<file path="src/rtl/jdec_pkg.sv">
// Shared JPEG decoder definitions: marker codes, byte-mask type and small helpers.
package jdec_pkg;

  localparam logic [7:0] M_STUFF = 8'h00;
  localparam logic [7:0] M_FILL  = 8'hFF;
  localparam logic [7:0] M_RST0  = 8'hD0;
  localparam logic [7:0] M_RST1  = 8'hD1;
  localparam logic [7:0] M_RST2  = 8'hD2;
  localparam logic [7:0] M_RST3  = 8'hD3;
  localparam logic [7:0] M_RST4  = 8'hD4;
  localparam logic [7:0] M_RST5  = 8'hD5;
  localparam logic [7:0] M_RST6  = 8'hD6;
  localparam logic [7:0] M_RST7  = 8'hD7;
  localparam logic [7:0] M_EOI   = 8'hD9;

  // Bit 3 marks the first stream byte (word[31:24]), bit 0 the last.
  typedef logic [3:0] byte_mask_t;

  function automatic logic is_rst(input logic [7:0] code);
    return (code >= M_RST0) && (code <= M_RST7);
  endfunction

  function automatic byte_mask_t mask_from_count(input logic [2:0] n);
    case (n)
      3'd1:    return 4'b1000;
      3'd2:    return 4'b1100;
      3'd3:    return 4'b1110;
      default: return 4'b1111;
    endcase
  endfunction

endpackage

</file>
<file path="src/rtl/byte_unstuff.sv">
// Combinational 0xFF00 unstuffer for one 32-bit word: packs surviving bytes
// left-justified and stops at the first marker byte.
module byte_unstuff
  import jdec_pkg::*;
(
  input  logic [31:0] word,
  input  byte_mask_t  mask,
  input  logic        prev_ff,
  output logic [31:0] packed_bytes,
  output logic [2:0]  byte_count,
  output byte_mask_t  mask_next,
  output logic        prev_ff_next,
  output logic        marker_hit,
  output logic [7:0]  marker_code
);

  logic [7:0] lane [4];

  for (genvar gi = 0; gi < 4; gi++) begin : g_lane
    assign lane[gi] = word[31-8*gi -: 8];
  end

  logic       ff_c;
  logic       stop_c;
  logic       emit_c;
  logic [7:0] val_c;

  always_comb begin
    packed_bytes = '0;
    byte_count   = '0;
    mask_next    = mask;
    prev_ff_next = prev_ff;
    marker_hit   = 1'b0;
    marker_code  = '0;
    ff_c         = prev_ff;
    stop_c       = 1'b0;
    emit_c       = 1'b0;
    val_c        = '0;
    for (int i = 0; i < 4; i++) begin
      emit_c = 1'b0;
      val_c  = lane[i];
      if (mask[3-i] && !stop_c) begin
        mask_next[3-i] = 1'b0;
        if (!ff_c) begin
          if (lane[i] == M_FILL) ff_c = 1'b1;
          else emit_c = 1'b1;
        end else if (lane[i] == M_STUFF) begin
          emit_c = 1'b1;
          val_c  = M_FILL;
          ff_c   = 1'b0;
        end else if (lane[i] != M_FILL) begin
          // Marker: later bytes keep their mask bits until the marker is acked.
          stop_c      = 1'b1;
          marker_hit  = 1'b1;
          marker_code = lane[i];
          ff_c        = 1'b0;
        end
      end
      if (emit_c) begin
        case (byte_count)
          3'd0:    packed_bytes[31:24] = val_c;
          3'd1:    packed_bytes[23:16] = val_c;
          3'd2:    packed_bytes[15:8]  = val_c;
          default: packed_bytes[7:0]   = val_c;
        endcase
        byte_count = byte_count + 3'd1;
      end
    end
    prev_ff_next = ff_c;
  end

endmodule

</file>
<file path="src/rtl/byte_unpack.sv">
// JPEG entropy-stream byte unpacker: word register, unstuffing, MSB-first bit
// buffer with variable consume, and marker / end-of-scan control.
module byte_unpack
  import jdec_pkg::*;
#(
  parameter int BUF_W = 64
) (
  input  logic        clk,
  input  logic        resetn,
  input  logic [31:0] in_data,
  input  logic [2:0]  in_bytes,
  input  logic        in_tlast,
  input  logic        in_valid,
  output logic        in_hold,
  output logic [31:0] out_window,
  output logic [6:0]  out_bits,
  output logic        out_last,
  input  logic        consume_valid,
  input  logic [5:0]  consume_len,
  output logic        out_marker_valid,
  output logic [7:0]  out_marker,
  input  logic        marker_ack
);

  localparam int FILL_W = $clog2(BUF_W + 1);
  localparam logic [FILL_W-1:0] SPACE_LIMIT = FILL_W'(BUF_W - 32);

  logic [31:0]       word_reg;
  byte_mask_t        mask_reg;
  logic              tlast_reg;
  logic              prev_ff_reg;
  logic [BUF_W-1:0]  buf_reg, buf_next;
  logic [FILL_W-1:0] fill_reg, fill_next;
  logic              mpend_reg;
  logic [7:0]        marker_reg;
  logic              last_reg, last_next;
  logic              prev_ff_next;

  logic [31:0]       us_bytes;
  logic [2:0]        us_count;
  byte_mask_t        us_mask;
  logic              us_prev_ff;
  logic              us_hit;
  logic [7:0]        us_code;

  logic              load;
  logic              proceed;
  logic              acked;
  logic              word_done;
  logic [FILL_W-1:0] consume_amt;
  logic [FILL_W-1:0] fill_after;

  byte_unstuff u_unstuff (
    .word         (word_reg),
    .mask         (mask_reg),
    .prev_ff      (prev_ff_reg),
    .packed_bytes (us_bytes),
    .byte_count   (us_count),
    .mask_next    (us_mask),
    .prev_ff_next (us_prev_ff),
    .marker_hit   (us_hit),
    .marker_code  (us_code)
  );

  assign consume_amt = consume_valid ? FILL_W'(consume_len) : '0;
  assign fill_after  = fill_reg - consume_amt;
  assign acked       = mpend_reg && marker_ack;
  assign in_hold     = (mask_reg != '0) || mpend_reg;
  assign load        = in_valid && !in_hold;
  // A word is only unstuffed when a full 32 bits of space remain, so the
  // append never has to be split across cycles.
  assign proceed     = (mask_reg != '0) && !mpend_reg && (fill_after <= SPACE_LIMIT);
  assign word_done   = proceed && tlast_reg && (us_mask == '0);

  always_comb begin
    buf_next  = buf_reg << consume_amt;
    fill_next = fill_after;
    if (acked) begin
      buf_next  = '0;
      fill_next = '0;
    end else if (proceed) begin
      buf_next  = buf_next | ({us_bytes, {(BUF_W-32){1'b0}}} >> fill_after);
      fill_next = fill_after + FILL_W'({us_count, 3'b000});
    end
  end

  always_comb begin
    prev_ff_next = prev_ff_reg;
    if (proceed) prev_ff_next = word_done ? 1'b0 : us_prev_ff;
  end

  always_comb begin
    last_next = last_reg;
    if (word_done) last_next = 1'b1;
    else if (last_reg && (fill_reg == '0) && (!mpend_reg || marker_ack)) last_next = 1'b0;
  end

  always_ff @(posedge clk or negedge resetn) begin
    if (!resetn) begin
      word_reg    <= '0;
      mask_reg    <= '0;
      tlast_reg   <= 1'b0;
      prev_ff_reg <= 1'b0;
      buf_reg     <= '0;
      fill_reg    <= '0;
      mpend_reg   <= 1'b0;
      marker_reg  <= '0;
      last_reg    <= 1'b0;
    end else begin
      if (load) begin
        word_reg  <= in_data;
        mask_reg  <= mask_from_count(in_bytes);
        tlast_reg <= in_tlast;
      end else if (proceed) begin
        mask_reg  <= us_mask;
      end
      prev_ff_reg <= prev_ff_next;
      if (proceed && us_hit) begin
        mpend_reg  <= 1'b1;
        marker_reg <= us_code;
      end else if (acked) begin
        mpend_reg  <= 1'b0;
      end
      buf_reg  <= buf_next;
      fill_reg <= fill_next;
      last_reg <= last_next;
    end
  end

  assign out_window       = buf_reg[BUF_W-1 -: 32];
  assign out_bits         = 7'(fill_reg);
  assign out_last         = last_reg;
  assign out_marker_valid = mpend_reg;
  assign out_marker       = marker_reg;

  a_consume_len: assert property (@(posedge clk) disable iff (!resetn)
    consume_valid |-> (consume_len <= 6'd32) && ({1'b0, consume_len} <= out_bits));
  a_in_bytes: assert property (@(posedge clk) disable iff (!resetn)
    in_valid |-> (in_bytes >= 3'd1) && (in_bytes <= 3'd4) && (in_tlast || (in_bytes == 3'd4)));

endmodule

</file>
<file path="config.mk">
export PLATFORM = asap7
export DESIGN_NAME = byte_unpack
export DESIGN_NICKNAME = d
export VERILOG_FILES = /design/src/rtl/jdec_pkg.sv /design/src/rtl/byte_unstuff.sv /design/src/rtl/byte_unpack.sv
export SDC_FILE = /design/constraint.sdc
export NUM_CORES = 1
export LEC_CHECK = 0
export BUFFER_PORTS_ARGS = -buffer_cell BUFx2_ASAP7_75t_R
export CORE_UTILIZATION = 59
export CORNER = BC
export CTS_CLUSTER_SIZE = 25
export DETAILED_ROUTE_END_ITERATION = 16
export PLACE_DENSITY = 0.8
export SETUP_SLACK_MARGIN = 5.0
export SKIP_CTS_REPAIR_TIMING = 1
export SYNTH_ARGS = -nofsm -noshare
export SYNTH_HDL_FRONTEND = slang
export SYNTH_HIERARCHICAL = 1
export SYNTH_MINIMUM_KEEP_SIZE = 0
export SYNTH_SLANG_ARGS = --single-unit
</file>
<file path="constraint.sdc">
# times in ps, capacitances in fF
create_clock -name clk -period 730 [get_ports clk]
set_input_delay 109.5 -clock clk [delete_from_list [all_inputs] [get_ports clk]]
set_output_delay 109.5 -clock clk [all_outputs]
set_load 5 [all_outputs]
</file>
==> flow_summary.yaml, run 1 <==
status:
  status: "finished, violations left"
  violations: "slew limit"
power:
  p_per_area_mw_per_mm2: 13900
  vdd_drop_max_mv: 4.14
  leakage_nw: 143
cells_and_area:
  largest_register_ffs: 64
  fin_cells: 2248
  final_cell_mix: "AND3x1, AO21x1, INVx1"
  final_cell_area_um2: 252
  drive_above_1_share_pct: 31.3
  diodes: 0
  utilization_pct: 61.1
  num-nets-final: 2135
  area_growth_pct: 2.32
  mostFrequentLayoutCell: "AND3x1"
yosys:
  seq_area_frac_synth_pct: 18.3
  synth_ff_type: "DFFASRHQNx1"
  synth.ff_latch_count: 119
  ys_warn_count: 33
  synthesis.area_um2: 247
  syn_avg_cell_area_um2: 0.120
  yosysUniqueCellTypes: 59
  synthCells: 2063
  synth-async-reset-ratio_pct: 100
floorplanning:
  dieArea_um2: 504
  rows: 75
  ios: 97
  start_util_pct: 59.7
  die_y_um: 22.4
  dieWidth_um: 22.4
  core-area_um2: 413
min_path:
  hp-class: "flop to flop"
  hold_path_depth: 1
setup_path:
  reg2regPathDepth: 19
  crit_arrival_ps: 661
  critPathMaxFanout: 19
  start_kind: "flop"
  cp.required_ps: 783
  crit_type: "flop to flop"
  worstSetupEndpointType: "flop"
sta:
  setup_slack_ps: 122
  rsz0062_at_grt: "false"
  tns_ps: 0
  hold_viol_final: 0
  period_share_pct: 83.3
  tightestPinTransition_ps: 386
  finalSetupViolations: 0
  fmax_mhz: 1640
  slew_viol_final: 52
  slew_headroom_pct: -20.5
  period_minus_slack_ps: 608
  clock_skew_ps: 8.39
drt:
  avgViaCountPerCell: 10.1
  drt_iter0_markers: 1110
  drc: 0
  routed_wirelength_mm: 7.36
  vias: 22600
  wire_per_inst_um: 3.27
  final_antenna_net_count: 0
  dr.pass1.iters: 5
placement:
  hpwl_mm: 5.55
  io_buffer_count: 96
  dp_slack_ps: 135
  postPlaceCellArea_um2: 247
  globalplace.congestion: 0.685
  dp_cells: 2215
clocking:
  cts_made_buffers: 17
  cts_tree: "done"
  clk_path_buf_depth: 2
  clk_pin_slew_ps: 13
  clk_latency_ps: 70
  clk_root_buffer_cell: "BUFx4"
  htree_levels: 4
  clkSinkCount: 119
grt:
  grt_pass1_wl_mm: 10.8
  grt_max_degree: 116
  grt_util_all_layers_pct: 16.9
  grt_pass1_vias: 19100
  grt_overflow_total: 0
job:
  drv_cap: 0
synthesized netlist by cell type (6+ instances only):
| cell | number | share of area [%] |
|---|---|---|
| AOI22x1 | 9 | 0.53 |
| AO22x1 | 15 | 0.80 |
| AO21x1 | 188 | 6.7 |
| AO222x2 | 13 | 0.92 |
| BUFx2 | 187 | 5.5 |
| OR2x2 | 33 | 1.2 |
| OR3x1 | 105 | 3.7 |
| AOI211x1 | 37 | 2.6 |
| AND4x1 | 57 | 2.4 |
| NOR3x1 | 9 | 0.59 |
| AO32x2 | 7 | 0.37 |
| INVx1 | 139 | 2.5 |
| NOR2x1 | 39 | 1.4 |
| OA21x2 | 97 | 4.0 |
| AND3x1 | 200 | 7.1 |
| AO32x1 | 42 | 2.0 |
| AO31x2 | 35 | 3.3 |
| OAI21x1 | 37 | 1.7 |
| OA211x2 | 89 | 4.2 |
| OR4x1 | 42 | 1.7 |
| NAND2x1 | 62 | 2.2 |
| DFFASRHQNx1 | 119 | 18 |
| OAI22x1 | 13 | 0.77 |
| AOI221x1 | 9 | 0.74 |
| AO221x1 | 76 | 4.5 |
| BUFx3 | 38 | 1.3 |
| AND5x1 | 21 | 0.99 |
| XNOR2x2 | 13 | 0.85 |
| AO211x2 | 33 | 3.1 |
| NAND3x1 | 12 | 0.78 |
| AOI21x1 | 51 | 2.4 |
| AO21x2 | 8 | 0.33 |
| AND4x2 | 6 | 0.28 |
| OR5x1 | 37 | 1.7 |
| AND2x2 | 116 | 4.1 |
| OA22x2 | 13 | 0.77 |
final timing paths:
kind	start	endpoint	slack, ps
worst max-delay path	mask_reg[3]	buf_reg[11]	122
worst min-delay path	out_last	out_last	40
worst max register to register	mask_reg[3]	buf_reg[11]	122
worst min register to register	out_last	out_last	40
max in group asynchronous	resetn	word_reg[23]	541
min in group asynchronous	resetn	buf_reg[32]	68
metrics by stage:
| stage | total power, mW | hold WS [ps] |
|---|---|---|
| global route | 3.59 | 41.3 |
| detailed placement | 3.15 | 39.2 |
| finish | 3.52 | 39.9 |
| global placement | 3.13 | 39.1 |
| CTS | 3.44 | 39.6 |
| floorplan | 2.87 | 37.4 |
critical path, cell delays in order (launching register included):
cell and delay, ps:
DFFASRHQNx1 49, INVx1 22, NAND2x1 14, AOI21x1 47, AO211x2 41, AND4x1 26
OA21x2 33, INVx1 16, FAx1 59, INVx1 26, AND5x1 43, AO32x1 34
AND4x1 25, AO31x2 23, OR5x1 18, AND4x1 32, AND4x1 25, AO211x2 20
AO32x1 18, OA21x2 16
routing by layer:
| metal | share of wire (%) | wire length, um | global-route usage (%) | up-vias |
|---|---|---|---|---|
| M2 | 27 | 2020 | 35.3 | 11700 |
| M6 | 0.11 | 8 | 0.0123 | 7 |
| M3 | 49 | 3630 | 35.0 | 2637 |
| M4 | 16 | 1160 | 4.79 | 390 |
| M7 | 0.34 | 25 | 0.455 | - |
| M5 | 6.8 | 502 | 7.16 | 13 |
| M1 | - | - | - | 7836 |
power by group:
part	switching (mW)	total, mW	internal, mW
combinational	1.59	2.74	1.15
sequential	0.108	0.490	0.382
clock	0.123	0.292	0.168
total	1.82	3.52	1.70
cell type report:
type                            instances  area (um^2)
Tie cell                              120         5.25
Tap cell                              150         4.37
Clock buffer                           21         4.13
Sequential cell                       119         45.1
Multi-Input combinational cell       1567          177
Clock inverter                         11         1.25
Fill cell                            2144          161
Inverter                              139         6.09
Timing Repair Buffer                  121         9.56
cells by family (layout without fill, tap and decap cells):
group / count (synthesis) / after routing / synth area share (%)
other cells: 2 / 120 / 0.0355
compound gates: 787 / 787 / 41.0
simple gates: 760 / 760 / 29.3
fa+ha+maj: 5 / 5 / 0.355
xor+xnor: 15 / 15 / 0.981
flops: 119 / 119 / 18.3
buf+inv: 375 / 292 / 10.1
No activity file was read; power rests on OpenSTA's default activity.
==> run 2: changes to the inputs <==
--- a/config.mk
+++ b/config.mk
@@ -6,11 +6,11 @@
 export NUM_CORES = 1
 export LEC_CHECK = 0
 export BUFFER_PORTS_ARGS = -buffer_cell BUFx2_ASAP7_75t_R
-export CORE_UTILIZATION = 59
+export CORE_UTILIZATION = 57
 export CORNER = BC
 export CTS_CLUSTER_SIZE = 25
 export DETAILED_ROUTE_END_ITERATION = 16
-export PLACE_DENSITY = 0.8
+export PLACE_DENSITY = 0.81
 export SETUP_SLACK_MARGIN = 5.0
 export SKIP_CTS_REPAIR_TIMING = 1
 export SYNTH_ARGS = -nofsm -noshare
==> constraint.sdc (replaced) <==
# times in ps, capacitances in fF
create_clock -name clk -period 540 [get_ports clk]
set_input_delay 81 -clock clk [delete_from_list [all_inputs] [get_ports clk]]
set_output_delay 81 -clock clk [all_outputs]
set_load 5 [all_outputs]
==> run 2 against run 1 <==
The run now ends clean. Highest routed layer unchanged. Clock power increased by 26%. Via count increased by 2.6%. Die area increased by 3.2%. Wire length increased by 1.9%. Register-to-register slack got worse by 110 ps. Worst hold slack got worse by 15 ps. Cell count increased by 2.0%. Cell area increased by 1.6%. Non-clock buffer count increased by 42. Utilization decreased by 0.81 points. Maximum frequency increased by 15%. Worst setup slack got worse by 110 ps.
==> flow_summary.yaml, run 2 (synthesis gave the netlist of run 1 again) <==
status:
  status: "finished, final reports clean"
drt:
  wl_m4_mm: 1.21
  avgViaCountPerCell: 10.1
  vias: 23200
  dr.pass1.iters: 5
  final_antenna_net_count: 0
  drt-m2-wl_mm: 2.00
  wire_per_inst_um: 3.27
  drc: 0
  routed-wl-m3_mm: 3.76
  routed.top_layer: "M7"
  drt_iter0_markers: 1105
  routed_wirelength_mm: 7.50
clocking:
  clk_root_buffer_cell: "BUFx4"
  clk_latency_ps: 67
  clk_path_buf_depth: 2
  cts_made_buffers: 17
  htree_levels: 4
  cts_tree: "done"
  clkSinkCount: 119
  clk_pin_slew_ps: 13
sta:
  clock_skew_ps: 6.15
  finalSetupViolations: 0
  setup_slack_ps: 9.35
  tightestPinTransition_ps: 227
  rsz0062_at_grt: "false"
  slew_headroom_pct: 29.1
  fmax_mhz: 1880
  holdWs_ps: 24.5
  period_share_pct: 98.3
  hold_viol_final: 0
  slew_viol_final: 0
  period_minus_slack_ps: 531
setup_path:
  crit_arrival_ps: 578
  start_kind: "flop"
  r2r_slack_ps: 9
  critPathMaxFanout: 8
  crit_type: "flop to flop"
  cp.required_ps: 588
  worstSetupEndpointType: "flop"
cells_and_area:
  utilization_pct: 60.3
  drive_above_1_share_pct: 33.6
  area_growth_pct: 3.93
  largest_register_ffs: 64
  diodes: 0
  final_cell_mix: "AND3x1, AO21x1, INVx1"
  mostFrequentLayoutCell: "AND3x1"
  num-nets-final: 2177
grt:
  grt_util_all_layers_pct: 16.3
  grt_pass1_wl_mm: 10.9
  grt_overflow_total: 0
  grt_max_degree: 116
  grt_pass1_vias: 19300
min_path:
  hp-class: "input port to async pin"
floorplanning:
  dieArea_um2: 520
  start_util_pct: 58.0
  rows: 76
  dieWidth_um: 22.8
  ios: 97
  core-area_um2: 426
  die_y_um: 22.8
job:
  drv_cap: 0
placement:
  io_buffer_count: 96
  globalplace.congestion: 0.693
  dp_slack_ps: -1.40
  hpwl_mm: 5.59
power:
  leakage_nw: 147
  vdd_drop_max_mv: 6.67
  p_per_area_mw_per_mm2: 18700
-- run 2: cell types whose count changed in the layout (fill, tap and decap cells not counted), moves of 2 or more --
cell	previous run	this run
BUFx3	23	60
INVx1	138	123
INVx2	1	16
BUFx2	94	98
BUFx6f	3	7
AND4x1	57	55
AND4x2	6	8
INVx5	5	3
-- run 2: worst paths after layout --
path,from,to,depth (start not counted)
max,word_reg[26],buf_reg[8],19
min,resetn,buf_reg[34],1
max reg2reg,word_reg[26],buf_reg[8],19
min reg2reg,out_last,out_last,1
max in group asynchronous,resetn,word_reg[28],2
min in group clk,in_tlast,tlast_reg,2
-- run 2: power breakdown --
| group | total, mW | switching (mW) | internal [mW] | leakage [nW] |
|---|---|---|---|---|
| sequential | 0.657 | 0.141 | 0.517 | 13.4 |
| clock | 0.368 | 0.157 | 0.210 | 4.28 |
| combinational | 3.77 | 2.18 | 1.59 | 130 |
-- run 2: final cells by class --
class	instances	area, um^2
Clock buffer	22	3.94
Clock inverter	10	0.860
Fill cell	2216	169
Inverter	139	6.31
Multi-Input combinational cell	1567	177
Sequential cell	119	45.1
Tap cell	152	4.43
Tie cell	120	5.25
Timing Repair Buffer	163	13.5
-- run 2: per-stage QoR --
step                      total power [mW]  cells  TNS, ps  instance area [um^2]
after floorplan                       3.89   2181        0                   252
after CTS                             4.66   2265    -46.6                   253
after detailed placement              4.29   2233    -1.40                   249
final                                 4.80   2292        0                   256
after global placement                4.26   2233        0                   249
after global routing                  4.88   2292        0                   256
-- run 2: worst max-delay path: stages (launching register included) --
cell	delay, ps
DFFASRHQNx1	43
INVx2	11
OR4x2	36
OR2x2	22
AO221x2	27
OA21x2	19
OA21x2	15
INVx2	8
FAx1	56
INVx1	26
AND5x2	35
AO32x2	34
AND4x1	28
INVx1	9
AND5x1	18
OR3x1	29
AO221x1	23
OA211x2	30
OA33x2	27
AOI21x1	9
-- run 2: metal layers --
layer	vias to the layer above	track usage, %
M2	12000	34.0
M4	429	4.56
M7	-	0.118
M6	2	0.0118
M1	7920	-
M3	2836	34.4
M5	21	6.68
==> run 3: changes to the inputs <==
--- a/config.mk
+++ b/config.mk
@@ -6,7 +6,9 @@
 export NUM_CORES = 1
 export LEC_CHECK = 0
 export BUFFER_PORTS_ARGS = -buffer_cell BUFx2_ASAP7_75t_R
-export CORE_UTILIZATION = 57
+export CELL_PAD_IN_SITES_DETAIL_PLACEMENT = 1
+export CELL_PAD_IN_SITES_GLOBAL_PLACEMENT = 1
+export CORE_UTILIZATION = 45
 export CORNER = BC
 export CTS_CLUSTER_SIZE = 25
 export DETAILED_ROUTE_END_ITERATION = 16
@@ -15,6 +17,4 @@
 export SKIP_CTS_REPAIR_TIMING = 1
 export SYNTH_ARGS = -nofsm -noshare
 export SYNTH_HDL_FRONTEND = slang
-export SYNTH_HIERARCHICAL = 1
-export SYNTH_MINIMUM_KEEP_SIZE = 0
 export SYNTH_SLANG_ARGS = --single-unit
==> run 3 against run 2 <==
Area after synthesis fell by 11%. Critical path depth down 3. Register-to-register slack about the same. Via count is 14% lower. Non-clock buffer count is 17 lower. Die area increased by 11%. Clock power increased by 42%. Maximum frequency about the same. Synthesized cell count down 9.1%. Cell area down 8.4%. Sequential share of layout area rose by 1.6 points. First-iteration DRC count is 39% lower. Critical endpoint is now buf_reg[45]. Highest routed layer is now M5.
==> flow_summary.yaml, run 3 <==
setup_path:
  timing.rr.start: "word_reg[27]"
  critPathMaxFanout: 10
  startpoint: "word_reg[27]"
  start_kind: "flop"
  critPathTopFamily: "compound AO/OA/AOI/OAI gates"
  r2r-end: "buf_reg[45]"
  reg2regPathDepth: 16
  cp_num_buf_inv: 1
  cp.required_ps: 583
  crit_arrival_ps: 574
  slowest_delay_ps: 55
  r2r_slack_ps: 9
  slowest_stage: "DFFASRHQNx1"
  crit_type: "flop to flop"
  cp_cell_sequence: "OR4x2, OA21x2, AO21x1, OR4x1, AND2x4, INVx2, FAx1, AO21x1, OA22x2, OR4x1, AO32x1, AO222x2, OA221x2, NAND3x1, OR2x2, AO32x2"
  worstSetupEndpointType: "flop"
floorplanning:
  die_y_um: 24.1
  start_util_pct: 45.5
  core-area_um2: 482
  dieArea_um2: 579
  rows: 81
  dieWidth_um: 24.1
  ios: 97
grt:
  grt_max_degree: 85
  grt_util_all_layers_pct: 14.6
  grt_pass1_wl_mm: 10.6
  grt_pass1_vias: 17600
  grt_overflow_total: 0
yosys:
  yosysMostFrequentCell: "AO21x1"
  synth.ff_latch_count: 119
  seq_area_frac_synth_pct: 20.6
  ys_warn_count: 1
  synthCells: 1875
  yosys-top-cells-area: "DFFASRHQNx1, AO21x1, AND2x2"
  syn_avg_cell_area_um2: 0.117
  yosysUniqueCellTypes: 48
  synth_ff_type: "DFFASRHQNx1"
  synth_top_cell_by_area: "DFFASRHQNx1"
  yosys-top-cells-count: "AO21x1, BUFx2, AND2x2"
  synth_top_cell_area_share_pct: 20.6
  synth-async-reset-ratio_pct: 100
  synthesis.area_um2: 219
placement:
  postPlaceCellArea_um2: 226
  hpwl_mm: 5.51
  io_buffer_count: 96
  dp_slack_ps: 14.0
  globalplace.congestion: 0.636
cells_and_area:
  utilization_pct: 48.8
  multi_input_area_um2: 155
  fillers: 3334
  final_cell_mix: "AO21x1, AND2x2, DFFASRHQNx1, TIEHIx1"
  mostFrequentLayoutCell: "AO21x1"
  drive_above_1_share_pct: 39.2
  final_cell_area_um2: 235
  area_growth_pct: 7.23
  num-nets-final: 2015
  diodes: 0
  seq_area_um2: 45.1
  largest_register_ffs: 64
drt:
  routed_wirelength_mm: 7.24
  avgViaCountPerCell: 9.36
  routed-wl-m3_mm: 3.70
  drt-m2-wl_mm: 2.35
  wl_m4_um: 887
  wire_per_inst_um: 3.39
  vias: 20000
  final_antenna_net_count: 0
  dr.pass1.iters: 6
  drt_iter0_markers: 676
  drc: 0
sta:
  setup_slack_ps: 9.10
  hold_viol_final: 0
  clock_skew_ps: 15.1
  tightestPinTransition_ps: 256
  slew_headroom_pct: 20.1
  slew_viol_final: 0
  period_share_pct: 98.3
  fmax_mhz: 1880
  finalSetupViolations: 0
  tns_ps: 0
  period_minus_slack_ps: 531
  rsz0062_at_grt: "false"
clocking:
  cts_tree: "done"
  clk_path_buf_depth: 2
  clkSinkCount: 119
  clk_root_buffer_cell: "BUFx8"
  cts_made_buffers: 17
  htree_levels: 4
  clk_pin_slew_ps: 12
  clk_latency_ps: 68
min_path:
  hp-class: "input port to flop"
  min_from: "in_data[22]"
  hold_path_depth: 2
  holdPathEnd: "word_reg[22]"
power:
  leakage_nw: 135
  finalPower_mw: 4.62
  vdd_drop_max_mv: 6.52
  p_per_area_mw_per_mm2: 19700
job:
  drv_cap: 0
status:
  status: "finished, final reports clean"
## run 3: cell types whose count changed in the layout (fill, tap and decap cells not counted), sizes merged, moves of 33 or more
cell / change
AND3: -103
OR3: -64
OR2: +60
AND2: +47
NOR2: +47
AND4: -40
INV: -36
OR5: -34
AO221: -33
AO31: -33
## run 3: final cells by class
| cell class | instances | area share (%) |
|---|---|---|
| Clock buffer | 18 | 2.36 |
| Clock inverter | 14 | 1.28 |
| Inverter | 106 | 1.99 |
| Multi-Input combinational cell | 1453 | 66.0 |
| Sequential cell | 119 | 19.2 |
| Tap cell | 162 | 2.01 |
| Tie cell | 119 | 2.22 |
| Timing Repair Buffer | 146 | 4.99 |
## run 3: worst max-delay path by stage
stage                         end  slack [ps]  depth (start not counted)
global route          buf_reg[43]           5                         16
CTS                   buf_reg[43]           9                         16
detailed placement    buf_reg[45]          14                         16
global placement      buf_reg[45]          25                         16
floorplan           out_marker[0]           8                         23
finish                buf_reg[45]           9                         16
## run 3: per-layer routing
| layer | up-vias | part of all wire [%] | GRT usage, % |
|---|---|---|---|
| M7 | - | 0 | 0 |
| M3 | 1853 | 51 | 31.1 |
| M2 | 11000 | 32 | 32.8 |
| M6 | 0 | 0 | 0 |
| M1 | 6956 | - | - |
| M5 | 0 | 4.1 | 4.27 |
| M4 | 193 | 12 | 2.71 |
## run 3: report_power, final
part,internal [mW],switching (mW)
Sequential,0.536,0.219
Combinational,1.46,1.88
Clock,0.320,0.201
Total,2.32,2.31
## run 3: cell families after synthesis
kind of cell             synth area share, %
AO/OA/AOI/OAI                           42.3
XOR/XNOR                               0.732
adder cells (fa/ha/maj)                0.739
buffers and inverters                   8.71
flip-flops                              20.6
other                                 0.0200
AND/OR/NAND/NOR                         26.9
## run 3: stage by stage
step / std cells / hold slack [ps]
after global routing: 2137 / 24.1
after global placement: 2100 / 39.9
after detailed placement: 2100 / 39.7
final: 2137 / 24.7
after floorplan: 1993 / 36.9
after CTS: 2132 / 25.5
## run 3: worst reg2reg max path: cells and delay by family, from the launching register on
family,cells,stage delay [ps]
compound gates,8,230
simple gates,6,185
buf+inv,1,15
flops,1,55
fa+ha+maj,1,21
